===== config.mk =====
export PLATFORM = asap7
export DESIGN_NAME = pattern_editor_flat
export DESIGN_NICKNAME = d
export VERILOG_FILES = /design/src/rtl/pattern_editor_if.sv /design/src/rtl/pattern_editor.sv /design/src/flat_wrapper.sv
export SDC_FILE = /design/constraint.sdc
export NUM_CORES = 1
export LEC_CHECK = 0
export ABC_AREA = 1
export BUFFER_PORTS_ARGS = -buffer_cell BUFx4_ASAP7_75t_R
export CORE_ASPECT_RATIO = 1.25
export CORE_MARGIN = 2
export CORE_UTILIZATION = 35
export CORNER = TC
export CTS_BUF_LIST = BUFx8_ASAP7_75t_R
export CTS_CLUSTER_DIAMETER = 20
export DETAILED_ROUTE_END_ITERATION = 10
export MAX_ROUTING_LAYER = M5
export SLEW_MARGIN = 30
export SYNTH_ARGS = -nofsm -noshare
export SYNTH_HDL_FRONTEND = slang
export SYNTH_SLANG_ARGS = --single-unit
export TNS_END_PERCENT = 10

===== constraint.sdc =====
# times in ps, capacitances in fF
create_clock -name clk -period 423 [get_ports clk]
set_input_delay 21.15 -clock clk [delete_from_list [all_inputs] [get_ports clk]]
set_output_delay 21.15 -clock clk [all_outputs]
set_load 3 [all_outputs]

===== src/rtl/pattern_editor_if.sv =====
// Bundles the keycode inputs, the cell RAM port and the display-facing outputs
// of the pattern editor; signal suffixes are named from the editor's point of view.
`timescale 1ns/1ps
interface pattern_editor_if #(
    parameter int ADDR_W = 12,
    parameter int DATA_W = 8
);
    logic [2:0]        user_cursor_i;
    logic [1:0]        user_edit_i;
    logic [ADDR_W-1:0] mem_addr_o;
    logic              mem_rd_en_o;
    logic [DATA_W-1:0] mem_rdata_i;
    logic              mem_we_o;
    logic [DATA_W-1:0] mem_wdata_o;
    logic [6:0]        cursor_x_o;
    logic [4:0]        cursor_y_o;
    logic              busy_o;
    logic              edit_done_o;

    modport slave (
        input  user_cursor_i, user_edit_i, mem_rdata_i,
        output mem_addr_o, mem_rd_en_o, mem_we_o, mem_wdata_o,
        output cursor_x_o, cursor_y_o, busy_o, edit_done_o
    );

    modport master (
        output user_cursor_i, user_edit_i, mem_rdata_i,
        input  mem_addr_o, mem_rd_en_o, mem_we_o, mem_wdata_o,
        input  cursor_x_o, cursor_y_o, busy_o, edit_done_o
    );
endinterface


===== src/rtl/pattern_editor.sv =====
// Cursor owner and read-modify-write cell editor for the pattern grid; key codes
// are levels, so only a change to a nonzero code counts as a press.
`timescale 1ns/1ps
module pattern_editor #(
    parameter int COLS    = 80,
    parameter int ROWS    = 30,
    parameter int DATA_W  = 8,
    parameter int MAX_VAL = 255,
    parameter int ADDR_W  = 12
) (
    input  logic             clk,
    input  logic             Reset,
    pattern_editor_if.slave  bus
);

    typedef enum logic [1:0] {IDLE, RD, WAIT, WR} state_t;

    state_t            state_q, state_d;
    logic [2:0]        prevCursor_q;
    logic [1:0]        prevEdit_q;
    logic [1:0]        op_q, op_d;
    logic [6:0]        cursorX_q, cursorX_d;
    logic [4:0]        cursorY_q, cursorY_d;
    logic [ADDR_W-1:0] addr_q, addr_d;
    logic [DATA_W-1:0] wdata_q, wdata_d;

    logic              moveEvt;
    logic              editEvt;
    logic [ADDR_W-1:0] cursorAddr;
    logic [DATA_W-1:0] newVal;

    assign moveEvt    = (bus.user_cursor_i != prevCursor_q) && (bus.user_cursor_i != 3'd0);
    assign editEvt    = (bus.user_edit_i != prevEdit_q) && (bus.user_edit_i != 2'd0);
    assign cursorAddr = ADDR_W'(cursorY_q) * ADDR_W'(COLS) + ADDR_W'(cursorX_q);

    // Values already above the ceiling clamp down to it rather than growing further.
    always_comb begin
        newVal = '0;
        case (op_q)
            2'b01:   newVal = (bus.mem_rdata_i >= DATA_W'(MAX_VAL)) ? DATA_W'(MAX_VAL)
                                                                     : bus.mem_rdata_i + DATA_W'(1);
            2'b10:   newVal = (bus.mem_rdata_i == '0) ? '0 : bus.mem_rdata_i - DATA_W'(1);
            default: newVal = '0;
        endcase
    end

    always_ff @(posedge clk) begin
        if (Reset) begin
            state_q      <= IDLE;
            prevCursor_q <= '0;
            prevEdit_q   <= '0;
            op_q         <= '0;
            cursorX_q    <= '0;
            cursorY_q    <= '0;
            addr_q       <= '0;
            wdata_q      <= '0;
        end else begin
            state_q      <= state_d;
            prevCursor_q <= bus.user_cursor_i;
            prevEdit_q   <= bus.user_edit_i;
            op_q         <= op_d;
            cursorX_q    <= cursorX_d;
            cursorY_q    <= cursorY_d;
            addr_q       <= addr_d;
            wdata_q      <= wdata_d;
        end
    end

    // Moves and edits are honoured only in IDLE; an edit latches the pre-move address.
    always_comb begin
        state_d   = state_q;
        op_d      = op_q;
        cursorX_d = cursorX_q;
        cursorY_d = cursorY_q;
        addr_d    = addr_q;
        wdata_d   = wdata_q;
        case (state_q)
            IDLE: begin
                if (editEvt) begin
                    op_d    = bus.user_edit_i;
                    addr_d  = cursorAddr;
                    state_d = RD;
                end
                if (moveEvt) begin
                    case (bus.user_cursor_i)
                        3'b001:  cursorX_d = (cursorX_q == 7'd0) ? 7'(COLS - 1) : cursorX_q - 7'd1;
                        3'b010:  cursorX_d = (cursorX_q == 7'(COLS - 1)) ? 7'd0 : cursorX_q + 7'd1;
                        3'b011:  cursorY_d = (cursorY_q == 5'd0) ? 5'(ROWS - 1) : cursorY_q - 5'd1;
                        3'b100:  cursorY_d = (cursorY_q == 5'(ROWS - 1)) ? 5'd0 : cursorY_q + 5'd1;
                        default: ;
                    endcase
                end
            end
            RD:   state_d = WAIT;
            WAIT: begin
                wdata_d = newVal;
                state_d = WR;
            end
            WR:      state_d = IDLE;
            default: state_d = IDLE;
        endcase
    end

    assign bus.mem_addr_o  = addr_q;
    assign bus.mem_rd_en_o = (state_q == RD);
    assign bus.mem_we_o    = (state_q == WR);
    assign bus.mem_wdata_o = wdata_q;
    assign bus.edit_done_o = (state_q == WR);
    assign bus.busy_o      = (state_q != IDLE);
    assign bus.cursor_x_o  = cursorX_q;
    assign bus.cursor_y_o  = cursorY_q;

endmodule


===== src/flat_wrapper.sv =====
// flat-port wrapper written by rule: the top's interface ports become plain ports
module pattern_editor_flat 
#(
    parameter int COLS    = 80,
    parameter int ROWS    = 30,
    parameter int DATA_W  = 8,
    parameter int MAX_VAL = 255,
    parameter int ADDR_W  = 12
)
  (clk, Reset, bus_user_cursor_i, bus_user_edit_i, bus_mem_rdata_i, bus_mem_addr_o, bus_mem_rd_en_o, bus_mem_we_o, bus_mem_wdata_o, bus_cursor_x_o, bus_cursor_y_o, bus_busy_o, bus_edit_done_o);
  pattern_editor_if #(.ADDR_W(ADDR_W), .DATA_W(DATA_W)) bus_i ();
  input  logic clk;
  input  logic Reset;
  input wire logic [$bits(bus_i.user_cursor_i)-1:0] bus_user_cursor_i;
  input wire logic [$bits(bus_i.user_edit_i)-1:0] bus_user_edit_i;
  input wire logic [$bits(bus_i.mem_rdata_i)-1:0] bus_mem_rdata_i;
  output wire logic [$bits(bus_i.mem_addr_o)-1:0] bus_mem_addr_o;
  output wire logic [$bits(bus_i.mem_rd_en_o)-1:0] bus_mem_rd_en_o;
  output wire logic [$bits(bus_i.mem_we_o)-1:0] bus_mem_we_o;
  output wire logic [$bits(bus_i.mem_wdata_o)-1:0] bus_mem_wdata_o;
  output wire logic [$bits(bus_i.cursor_x_o)-1:0] bus_cursor_x_o;
  output wire logic [$bits(bus_i.cursor_y_o)-1:0] bus_cursor_y_o;
  output wire logic [$bits(bus_i.busy_o)-1:0] bus_busy_o;
  output wire logic [$bits(bus_i.edit_done_o)-1:0] bus_edit_done_o;
  assign bus_i.user_cursor_i = bus_user_cursor_i;
  assign bus_i.user_edit_i = bus_user_edit_i;
  assign bus_i.mem_rdata_i = bus_mem_rdata_i;
  assign bus_mem_addr_o = bus_i.mem_addr_o;
  assign bus_mem_rd_en_o = bus_i.mem_rd_en_o;
  assign bus_mem_we_o = bus_i.mem_we_o;
  assign bus_mem_wdata_o = bus_i.mem_wdata_o;
  assign bus_cursor_x_o = bus_i.cursor_x_o;
  assign bus_cursor_y_o = bus_i.cursor_y_o;
  assign bus_busy_o = bus_i.busy_o;
  assign bus_edit_done_o = bus_i.edit_done_o;
  pattern_editor #(.COLS(COLS), .ROWS(ROWS), .DATA_W(DATA_W), .MAX_VAL(MAX_VAL), .ADDR_W(ADDR_W)) u_core (.clk(clk), .Reset(Reset), .bus(bus_i));
endmodule

# Yosys cells after proc, flatten, opt, wreduce, memory -nomap -nowiden

Index checks and enable logic that the tools add are counted.

Register bits after elaboration: 41

Eq/ne operators: 14
Reductions and logical operators: 14
Multipliers: 1
Magnitude comparators: 1
$add $sub $neg: 7
Multiplexer cells: 11

Operators by type and width:

| kind                                             | count |
|---|---|
| two-way mux 8 bit                                | 2 |
| case mux 8 bit (2 select lines)                  | 1 |
| two-way mux 7 bit                                | 2 |
| case mux 7 bit (2 select lines)                  | 1 |
| adder 12 x 7 -> 12 bit                           | 1 |
| two-way mux 5 bit                                | 2 |
| case mux 5 bit (2 select lines)                  | 1 |
| adder 8 x 1 -> 8 bit, second input constant      | 1 |
| >= comparator 8 bit, second input constant       | 1 |
| logical NOT 8 bit                                | 1 |
| multiplier 5 x 3 -> 8 bit, second input constant | 1 |
| case mux 2 bit (4 select lines)                  | 1 |
| nonzero test 2 bit                               | 4 |
| subtractor 8 x 1 -> 8 bit, second input constant | 1 |
| adder 7 x 1 -> 7 bit, second input constant      | 1 |
| == test 7 bit, second input constant             | 1 |
| logical NOT 7 bit                                | 1 |
| subtractor 7 x 1 -> 7 bit, second input constant | 1 |
| == test 2 bit, second input constant             | 3 |
| == test 3 x 2 -> 1 bit, second input constant    | 2 |
| AND reduction 3 bit                              | 2 |
| adder 5 x 1 -> 5 bit, second input constant      | 1 |
| == test 5 bit, second input constant             | 1 |
| logical NOT 5 bit                                | 1 |
| 12 further kinds                                 | 14 |

# Depth between registers and ports, before layout

Gate-level depths: netlist of the first run.

Depth after elaboration: 4
Mapped depth: 10

# Worst setup path after synthesis of the first run

No wires, ideal clock.

Path type: register to register
From: register u_core.cursorY_q[0], in the netlist u_core.bus.cursor_y_o[0]
To: register u_core.addr_q[10], in the netlist u_core.bus.mem_addr_o[10]
Buffers on the path: 1
Data required time: 402.1 ps
Library setup time: 20.9 ps
Slack: 84.8 ps
Stages on the path, launching flop included: 11
Data arrival time: 317.3 ps
Path through: DFFHQNx1 > BUFx2 > NOR2x1 > FAx1 > INVx1 > MAJx2 > NAND2x1 > NOR2x1 > AND2x2 > FAx1 > AOI21x1

Word-level cells in the longest chain between the ends: 2

Ends and longest elaborated chain:

| item                      | line                 | source |
|---|---|---|
| start: declaration        | pattern_editor.sv:23 | `logic [4:0] cursorY_q, cursorY_d;` |
| start signal: assignment  | pattern_editor.sv:63 | `cursorY_q <= cursorY_d;` |
| multiplier 5 x 3 -> 8 bit | pattern_editor.sv:34 | `assign cursorAddr = ADDR_W'(cursorY_q) * ADDR_W'(COLS) + ADDR_W'(cursorX_q);` |
| adder 12 x 7 -> 12 bit    | pattern_editor.sv:34 |  |
| end signal: assignment    | pattern_editor.sv:64 | `addr_q <= addr_d;` |
| end: declaration          | pattern_editor.sv:24 | `logic [ADDR_W-1:0] addr_q, addr_d;` |

Every way passes these cells.
A chain may end at the register's enable or synchronous reset.

# Final worst setup path of the first run

From: register u_core.cursorY_q[2], in the netlist u_core.bus.cursor_y_o[2]
To: register u_core.addr_q[10], in the netlist u_core.bus.mem_addr_o[10]

Same word-level chain as after synthesis.

==> impl_metrics.tcl, run 1 <==
set metrics [dict create \
    core_area_um2 115 \
    hpwl_um 641 \
    h-tree-depth 2 \
    num_io_pins 51 \
    power_density_mw_per_mm2 7790 \
    intPower_uw 251 \
    min_period_ps 361 \
    cts-buffers-inserted 5 \
    startpoint_type "register" \
    cts_root_buf "BUFx8" \
    cap_violations 0 \
    dieArea_um2 225 \
    synth_top_area_share_pct 28.4 \
    cts_tree "built" \
    nNetsFinal 415 \
    cp_max_fo 8 \
    critPathCaptureType "register" \
    die_h_um 16.3 \
    yosys-top-cells-area "DFFHQNx1 28%, AOI21x1 7.7%, OA21x2 7.7%, XOR2x2 7.2%, AO21x1 7.1%" \
    ctsHoldBuffers 0 \
    cts_resized 0 \
    area_growth_pct 17.4 \
    row_count 44 \
    path_cells "NOR2x1, AND2x2, FAx1, NOR2x1, AND2x2, FAx1, AOI21x1" \
    synth_area_um2 42.2 \
    rr_worst_depth 7 \
    grt_pass1_wl_um 1330 \
    hold_ws_ps 3.04 \
    power_leakage_uw 0.0443 \
    fin_worst_skew_ps 2.98 \
    r2r-end "u_core.bus.mem_addr_o[10]$_SDFFE_PP0P_" \
    hp-class "in -> reg" \
    hold_depth 3 \
    tns_ps 0 \
    fin_util_pct 42.9 \
    synth_seq_cells 41 \
    layout-drive-gt1-share_pct 37.3 \
    viasPerCell 5.80 \
    min_to "u_core.prevCursor_q[2]$_SDFF_PP0_" \
    yosysTopAreaCell "DFFHQNx1" \
    fin_cells 485 \
    cts_sinks 41 \
    num_vias 2815 \
    final-hold-violation-count 0 \
    antenna_left 0 \
    synth_cells 356 \
    n_antenna_cell 0 \
    relSlewSlack_pct 60.4 \
    wire_per_inst_um 1.65 \
    min_from "bus_user_cursor_i[2]" \
    finalCritPeriodShare_pct 85.3 \
    synth-async-reset-ratio_pct 0 \
    fp.dieW_um 13.8 \
    clock_latency_ps 50 \
    io_buffers 50 \
    netSwitchingFraction_pct 34.9 \
    r2r_start "u_core.bus.cursor_y_o[2]$_SDFFE_PP0P_" \
    seq_area_frac_synth_pct 28.4 \
    first_global_vias 2802 \
    ys.flop_type "DFFHQNx1" \
    synth.yosys.warnings 1 \
    fmax_ghz 2.77 \
    setup_viol 0 \
    crit_arrival_ps 396 \
    rsz0062_at_grt "no" \
    drt_iter0_drc 72 \
    final_max_slew_viol_count 0 \
    worst_ep_required_time_ps 458 \
    grt.total_usage_pct 5.81 \
    clk_pin_slew_ps 17 \
    outcome "complete, no violations" \
    gp_congestion 0.601 \
    startpoint "u_core.bus.cursor_y_o[2]$_SDFFE_PP0P_" \
    tightest_slew_ps 127 \
    syn_avg_cell_area_um2 0.118 \
    grt_max_degree 27 \
    seq_power_share_pct 38.1 \
    initial_utilization_pct 36.5 \
    power.share.clock_pct 23.1 \
    r2r_setup_slack_ps 62 \
    max_stage_delay_ps 90 \
    netSwitchingPower_uw 135 \
    p_comb_share_pct 38.8 \
    p_total_uw 385 \
    syn_nets 375 \
    cts_setup_buffers 0 \
    grt_remaining_overflow 0 \
    peakVddDrop_v 0.00233 \
    synthDistinctLibCells 37 \
    dr.pass1.iters 3 \
    drc_errors 0 \
    crit_type "reg -> reg" \
    dp_cells 477 \
    wirelength_um 799 \
    cts_max_path_buffers 2 \
    cpMaxStageDelayCell "DFFHQNx1" \
]
-- through the flow --
step	area [µm²]	worst slack (ps)
after detailed placement	48.3	59.6
after global placement	48.3	63.2
final	49.5	62.1
after CTS	49.5	59.8
after global routing	49.5	44.5
after floorplan	42.2	84.7
-- worst max-delay path, delay by kind of cell (launching register included) --
family | cells | cell delay, ps
adders and majority gates | 2 | 107
AOI/OAI and AO/OA | 1 | 15
DFF | 1 | 90
and+or+nand+nor | 4 | 134
-- cells in the mapped netlist, types with 2 or more instances --
cell      instances
AND2x2            7
AND3x1           10
AND3x2            2
AO21x1           34
AOI21x1          28
BUFx2            11
BUFx3             4
BUFx4f            3
DFFHQNx1         41
FAx1              4
INVx1            50
INVx2             7
NAND2x1          26
NAND2x2           4
NAND3x1           2
NOR2x1           33
NOR2x2            4
NOR3x1            4
OA211x2           3
OA21x2           32
OAI21x1           6
OR2x2             2
OR3x1             4
OR4x1             2
XNOR2x2           3
XOR2x2           19
-- layout by cell type (no fill, tap or decap), types with 2 or more instances in the layout --
master,n
FAx1,4
AND3x2,2
INVx2,8
NAND2x1,26
OA211x2,3
BUFx3,2
OR4x1,2
AND2x2,7
INVx1,50
OA21x2,32
NAND2x2,4
NOR2x1,33
OR2x2,2
OR3x1,4
XOR2x2,19
AO21x1,34
NOR2x2,4
AND3x1,10
OAI21x1,6
AOI21x1,28
BUFx4,50
BUFx8,5
DFFHQNx1,41
NAND3x1,2
XNOR2x2,3
NOR3x1,4
-- worst max-delay path by stage --
stage                                                   endpoint  slack, ps  cells past startpoint
after floorplan           u_core.bus.mem_addr_o[10]$_SDFFE_PP0P_         85                     10
after global placement    u_core.bus.mem_addr_o[10]$_SDFFE_PP0P_         63                      7
after detailed placement  u_core.bus.mem_addr_o[10]$_SDFFE_PP0P_         60                      7
after CTS                 u_core.bus.mem_addr_o[10]$_SDFFE_PP0P_         60                      7
after global routing      u_core.bus.mem_addr_o[10]$_SDFFE_PP0P_         44                      7
final                     u_core.bus.mem_addr_o[10]$_SDFFE_PP0P_         62                      7
-- cell type report --
cell class              count  area [µm²]
clock inverters             3       0.262
well taps                  88        2.57
fillers                   660        66.0
clock buffers               5       0.875
multi-input cells         238        25.9
flip-flops and latches     41        12.0
repair buffers             52        5.28
inverters                  58        2.67
-- logic make-up (layout without fill, tap and decap cells) --
| family | after synthesis | after routing | share of synthesized area, % |
|---|---|---|---|
| compound gates | 106 | 106 | 25.9 |
| simple gates | 103 | 103 | 24.0 |
| buf+inv | 77 | 118 | 10.2 |
| flops | 41 | 41 | 28.4 |
| xor+xnor | 24 | 24 | 9.20 |
| fa+ha+maj | 5 | 5 | 2.25 |
-- registers in the layout, indices dropped and copies added (netlist names) --
signal                  count
u_core.bus.mem_addr_o      12
u_core.bus.mem_wdata_o      8
u_core.bus.cursor_x_o       7
u_core.bus.cursor_y_o       5
u_core.prevCursor_q         3
u_core.op_q                 2
u_core.prevEdit_q           2
u_core.state_q              2
-- layer usage --
metal / routed length, µm / up-vias / global-route usage [%]
M1: - / 1201 / -
M2: 317 / 1480 / 9.31
M3: 383 / 101 / 8.91
M4: 61 / 33 / 1.87
M5: 36 / 0 / 1.66
M6: 0 / 0 / -
M7: 0 / - / -
-- power by group through the flow --
stage	Combinational, µW	Clock [µW]	Sequential (µW)
finish	150	88.9	147
global route	158	94.0	148
CTS	152	90.9	147
detailed placement	151	0	151
global placement	151	0	151
floorplan	124	0	147
(Power assumes the default switching activity.)
==> run 2, diff against run 1 <==
CELL_PAD_IN_SITES_DETAIL_PLACEMENT = 0   (was not set)
CELL_PAD_IN_SITES_GLOBAL_PLACEMENT = 1   (was not set)
PLACE_DENSITY_LB_ADDON = 0.1   (was not set)
==> run 2 against run 1 <==
  * Non-clock buffer count unchanged
  * Sequential share of layout area unchanged
  * Clock skew down 0.20 ps
  * Clock-buffer cell count unchanged
  * Critical path depth unchanged
  * Routed wire length up 3.1%
  * Final area unchanged
  * Worst setup slack better by 0.22 ps
  * Clock power about the same
  * Cell count unchanged
  * Critical endpoint unchanged
  * Highest routed layer unchanged
==> impl_metrics.tcl, run 2 (synthesis results as in run 1) <==
set metrics [dict create \
    r2r_setup_slack_ps 62 \
    setup_viol 0 \
    peakVddDrop_v 0.00198 \
    dr.pass1.iters 3 \
    setup_ws_ps 62.3 \
    grt_max_degree 27 \
    num_io_pins 51 \
    intPower_uw 251 \
    io_buffers 50 \
    drt_iter0_drc 83 \
    power_leakage_uw 0.0443 \
    viasPerCell 5.79 \
    power_density_mw_per_mm2 7790 \
    gp_congestion 0.595 \
    drc_errors 0 \
    min_period_ps 361 \
    hpwl_um 659 \
    hp-class "in -> reg" \
    final_cell_area_um2 49.5 \
    row_count 44 \
    max_stage_delay_ps 89 \
    grt.total_usage_pct 6.06 \
    critPathCaptureType "register" \
    netSwitchingFraction_pct 34.9 \
    initial_utilization_pct 36.5 \
    hold_depth 3 \
    area_growth_pct 17.4 \
    power.share.clock_pct 23.1 \
    seq_power_share_pct 38.1 \
    worst_ep_required_time_ps 460 \
    die_h_um 16.3 \
    final_max_slew_viol_count 0 \
    cts_resized 0 \
    cts_tree "built" \
    core_area_um2 115 \
    final_cell_mix "50 x INVx1, 50 x BUFx4, 41 x DFFHQNx1" \
    grt_pass1_wl_um 1360 \
    antenna_left 0 \
    relSlewSlack_pct 61.3 \
    dieArea_um2 225 \
    h-tree-depth 2 \
    r2r-end "u_core.bus.mem_addr_o[10]$_SDFFE_PP0P_" \
    path_cells "NOR2x1, AND2x2, FAx1, NOR2x1, AND2x2, FAx1, AOI21x1" \
    min_from "bus_user_cursor_i[2]" \
    cts_sinks 41 \
    clk_pin_slew_ps 18 \
    cts_setup_buffers 0 \
    num_vias 2810 \
    rr_worst_depth 7 \
    cts_root_buf "BUFx8" \
    fin_util_pct 42.9 \
    final-hold-violation-count 0 \
    fmax_ghz 2.77 \
    n_antenna_cell 0 \
    startpoint_type "register" \
    clock_latency_ps 50 \
    netSwitchingPower_uw 135 \
    wirelength_um 824 \
    first_global_vias 2808 \
    fp.dieW_um 13.8 \
    crit_arrival_ps 398 \
    cts-buffers-inserted 5 \
    rsz0062_at_grt "no" \
    p_total_uw 386 \
    largest_reg_flops 12 \
    p_comb_share_pct 38.8 \
    nNetsFinal 415 \
    r2r_start "u_core.bus.cursor_y_o[2]$_SDFFE_PP0P_" \
    finalCritPeriodShare_pct 85.3 \
    cts_max_path_buffers 2 \
    cap_violations 0 \
    layout-drive-gt1-share_pct 37.3 \
    outcome "complete, no violations" \
    crit_type "reg -> reg" \
    grt_remaining_overflow 0 \
    place_area_um2 48.3 \
    ctsHoldBuffers 0 \
    dp_slack_ps 55.3 \
    min_to "u_core.prevCursor_q[2]$_SDFF_PP0_" \
    tns_ps 0 \
    tightest_slew_ps 124 \
    fin_worst_skew_ps 2.78 \
    wire_per_inst_um 1.70 \
    cpMaxStageDelayCell "DFFHQNx1" \
    cp_max_fo 8 \
]
run 2: how the worst max path moves through the flow:
stage | from | to | slack (ps)
after floorplan | u_core.bus.cursor_y_o[0]$_SDFFE_PP0P_ | u_core.bus.mem_addr_o[10]$_SDFFE_PP0P_ | 85
after global placement | u_core.bus.cursor_y_o[2]$_SDFFE_PP0P_ | u_core.bus.mem_addr_o[10]$_SDFFE_PP0P_ | 63
after detailed placement | u_core.bus.cursor_y_o[2]$_SDFFE_PP0P_ | u_core.bus.mem_addr_o[10]$_SDFFE_PP0P_ | 55
after CTS | u_core.bus.cursor_y_o[2]$_SDFFE_PP0P_ | u_core.bus.mem_addr_o[10]$_SDFFE_PP0P_ | 58
after global routing | u_core.bus.cursor_y_o[2]$_SDFFE_PP0P_ | u_core.bus.mem_addr_o[10]$_SDFFE_PP0P_ | 44
final | u_core.bus.cursor_y_o[2]$_SDFFE_PP0P_ | u_core.bus.mem_addr_o[10]$_SDFFE_PP0P_ | 62
run 2: worst max-delay path, delay by kind of cell (launching register included):
family,cells,cell delay [ps]
fa+ha+maj,2,108
flops,1,89
compound gates,1,16
simple gates,4,134
run 2: final cells by class:
type / count / area, µm²
Clock buffer: 5 / 0.875
Fill cell: 628 / 66.0
Timing Repair Buffer: 52 / 5.28
Inverter: 58 / 2.67
Sequential cell: 41 / 12.0
Clock inverter: 3 / 0.262
Tap cell: 88 / 2.57
Multi-Input combinational cell: 238 / 25.9
run 2: routing by layer:
metal	global-route usage, %	wire length, µm
M2	9.78	345
M3	9.11	385
M5	1.75	37
M6	-	0
M4	2.08	56
M7	-	0
run 2: stage by stage:
step	cells	hold slack, ps
final	485	2.43
after detailed placement	477	56.4
after global placement	477	56.8
after global routing	485	1.70
after floorplan	356	23.4
after CTS	485	1.35
run 2: power groups by stage:
stage / Clock, µW / Combinational (µW) / Sequential [µW]
2_1_floorplan: 0 / 124 / 147
3_3_place_gp: 0 / 152 / 151
3_5_place_dp: 0 / 152 / 151
4_1_cts: 91.9 / 152 / 147
5_1_grt: 95.6 / 159 / 148
6_report: 89.2 / 150 / 147
==> run 3, diff against run 2 <==
PLACE_DENSITY = 0.82   (was not set)
PLACE_DENSITY_LB_ADDON = not set   (was 0.1)
RECOVER_POWER = 100   (was not set)
clock period = 290 ps   (was 423 ps; I/O delays follow)
==> run 3 against run 2 <==
  * The flow now finishes with violations (setup timing)
  * Power grew 50%
  * Combinational power grew 59%
  * Largest cell class unchanged
  * Register-to-register slack lost 71 ps
  * Non-clock buffer count grew 32
  * Clock-buffer cell count grew 1
  * First-iteration DRC count shrank 18%
  * Utilization grew 2.4 points
  * Routed wire length is the same
  * Critical endpoint unchanged
  * Worst hold slack lost 0.86 ps
  * Worst setup slack lost 71 ps
  * Via count grew 6.8%
  * Fmax grew 21%
==> impl_metrics.tcl, run 3 (synthesis results as in run 1) <==
set metrics [dict create \
    outcome "finished, violations left" \
    violations "setup timing" \
    tns_ps -8.63 \
    drc_errors 0 \
    setup_viol 1 \
    grt_max_degree 27 \
    grt.total_usage_pct 6.08 \
    multiInputGateArea_um2 25.9 \
    peakVddDrop_v 0.00334 \
    setup_ws_ps -8.63 \
    largest_reg_flops 12 \
    cpMaxStageDelayCell "DFFHQNx1" \
    critPathCaptureType "register" \
    final-hold-violation-count 0 \
    antenna_left 0 \
    max_stage_delay_ps 66 \
    num_vias 3000 \
    area_growth_pct 24.0 \
    seq_area_um2 12.0 \
    drt_iter0_drc 68 \
    tightest_slew_ps 137 \
    wire_per_inst_um 1.59 \
    io_buffers 50 \
    grt_remaining_overflow 0 \
    wirelength_um 824 \
    min_from "bus_user_cursor_i[0]" \
    clock_latency_ps 49 \
    cts_root_buf "BUFx8" \
    cts_max_path_buffers 2 \
    final_cell_mix "52 x INVx1, 49 x BUFx4, 41 x DFFHQNx1" \
    min_to "u_core.prevCursor_q[0]$_SDFF_PP0_" \
    core_area_um2 115 \
    crit_type "reg -> reg" \
    first_global_vias 3022 \
    gp_congestion 0.601 \
    grt_use_m3_pct 9.97 \
    die_h_um 16.3 \
    fmax_ghz 3.35 \
    dr.pass1.iters 2 \
    hpwl_um 669 \
    power_leakage_uw 0.0494 \
    cp_max_fo 5 \
    n_antenna_cell 0 \
    fin_cells 517 \
    nNetsFinal 447 \
    gr-max-usage-layer "M3" \
    cap_violations 0 \
    clk_pin_slew_ps 16 \
    hold_depth 3 \
    final_max_slew_viol_count 0 \
    m4_usage_pct 1.51 \
    num_io_pins 51 \
    grtUsagem2_pct 9.11 \
    grt_pass1_wl_um 1390 \
    crit_top_cell "INVx1" \
    crit_arrival_ps 336 \
    fin_worst_skew_ps 3.00 \
    dp_cells 502 \
    min_period_ps 299 \
    r2r_setup_slack_ps -9 \
    rr_worst_depth 10 \
    rsz0062_at_grt "yes" \
    fill_cells 632 \
    path_cells "BUFx3, INVx1, AND3x2, INVx1, NAND2x1, XNOR2x1, INVx1, AND2x2, FAx1, AOI21x1" \
    cts_tree "built" \
    r2r-end "u_core.bus.mem_addr_o[10]$_SDFFE_PP0P_" \
    r2r_start "u_core.bus.cursor_y_o[2]$_SDFFE_PP0P_" \
    finalCritPeriodShare_pct 103 \
    initial_utilization_pct 36.5 \
    row_count 44 \
    viasPerCell 5.80 \
    startpoint_type "register" \
    cts_sinks 41 \
    power_density_mw_per_mm2 11100 \
    h-tree-depth 2 \
    hp-class "in -> reg" \
    relSlewSlack_pct 57.2 \
    cts-buffers-inserted 5 \
    dieArea_um2 225 \
    worst_ep_required_time_ps 327 \
    fp.dieW_um 13.8 \
    mostFrequentLayoutCell "INVx1" \
    layout-drive-gt1-share_pct 41.5 \
]
[run 3: cell count changes in the layout (fill, tap and decap cells not counted), sizes merged]
cell	change
INV	-1
BUF	+33
[run 3: area by class of cell]
type	count	area share, %
Multi-Input combinational cell	238	49.6
Tap cell	88	4.91
Clock inverter	2	0.223
Inverter	58	5.05
Clock buffer	6	2.01
Timing Repair Buffer	84	15.3
Sequential cell	41	22.9
[run 3: worst max-delay path by stage]
stage / from / endpoint / slack [ps] / cells after the start
4_1_cts: u_core.bus.cursor_y_o[0]$_SDFFE_PP0P_ / u_core.bus.mem_addr_o[10]$_SDFFE_PP0P_ / -8 / 10
3_5_place_dp: u_core.bus.cursor_y_o[0]$_SDFFE_PP0P_ / u_core.bus.mem_addr_o[10]$_SDFFE_PP0P_ / -21 / 10
3_3_place_gp: u_core.bus.cursor_y_o[0]$_SDFFE_PP0P_ / u_core.bus.mem_addr_o[10]$_SDFFE_PP0P_ / -17 / 10
5_1_grt: u_core.bus.cursor_y_o[1]$_SDFFE_PP0P_ / u_core.bus.mem_addr_o[10]$_SDFFE_PP0P_ / -21 / 8
2_1_floorplan: u_core.bus.cursor_y_o[1]$_SDFFE_PP0P_ / u_core.bus.mem_addr_o[10]$_SDFFE_PP0P_ / -36 / 8
6_report: u_core.bus.cursor_y_o[2]$_SDFFE_PP0P_ / u_core.bus.mem_addr_o[10]$_SDFFE_PP0P_ / -9 / 10
[run 3: repair_timing]
item	4_1_cts	5_1_grt
pin swaps	4	0
setup buffers	3	0
resized for setup	1	0
hold endpoints to repair	4	0
endpoints found under the setup margin	1	2
hold buffers	4	0
[run 3: power breakdown]
| part | leakage (µW) | internal [µW] | switching [µW] |
|---|---|---|---|
| Combinational | 0.0386 | 117 | 121 |
| Sequential | 0.00920 | 197 | 13.2 |
| Clock | 0.00153 | 72.3 | 59.3 |
[run 3: stage by stage]
stage | instance area, µm² | setup slack (ps) | power (µW) | utilization [%] | hold slack (ps)
6_report | 52.3 | -8.63 | 580 | 45.3 | 1.57
4_1_cts | 52.5 | -8.17 | 587 | 45.5 | 0.709
5_1_grt | 52.3 | -21.0 | 603 | 45.3 | 1.96
3_3_place_gp | 50.7 | -16.5 | 453 | 43.9 | 49.6
2_1_floorplan | 42.4 | -36.2 | 397 | - | 16.8
3_5_place_dp | 50.7 | -20.9 | 455 | 43.9 | 49.3
[run 3: layer usage]
metal / wire [µm] / up-vias
M7: 0 / -
M6: 0 / 0
M5: 47 / 0
M4: 49 / 33
M3: 418 / 117
M2: 308 / 1585
M1: - / 1265
[run 3: critical path, delay by kind of cell (launching register included)]
family | cells | cell delay [ps]
flops | 1 | 66
compound gates | 1 | 16
buf+inv | 4 | 68
simple gates | 3 | 67
xor+xnor | 1 | 25
fa+ha+maj | 1 | 45
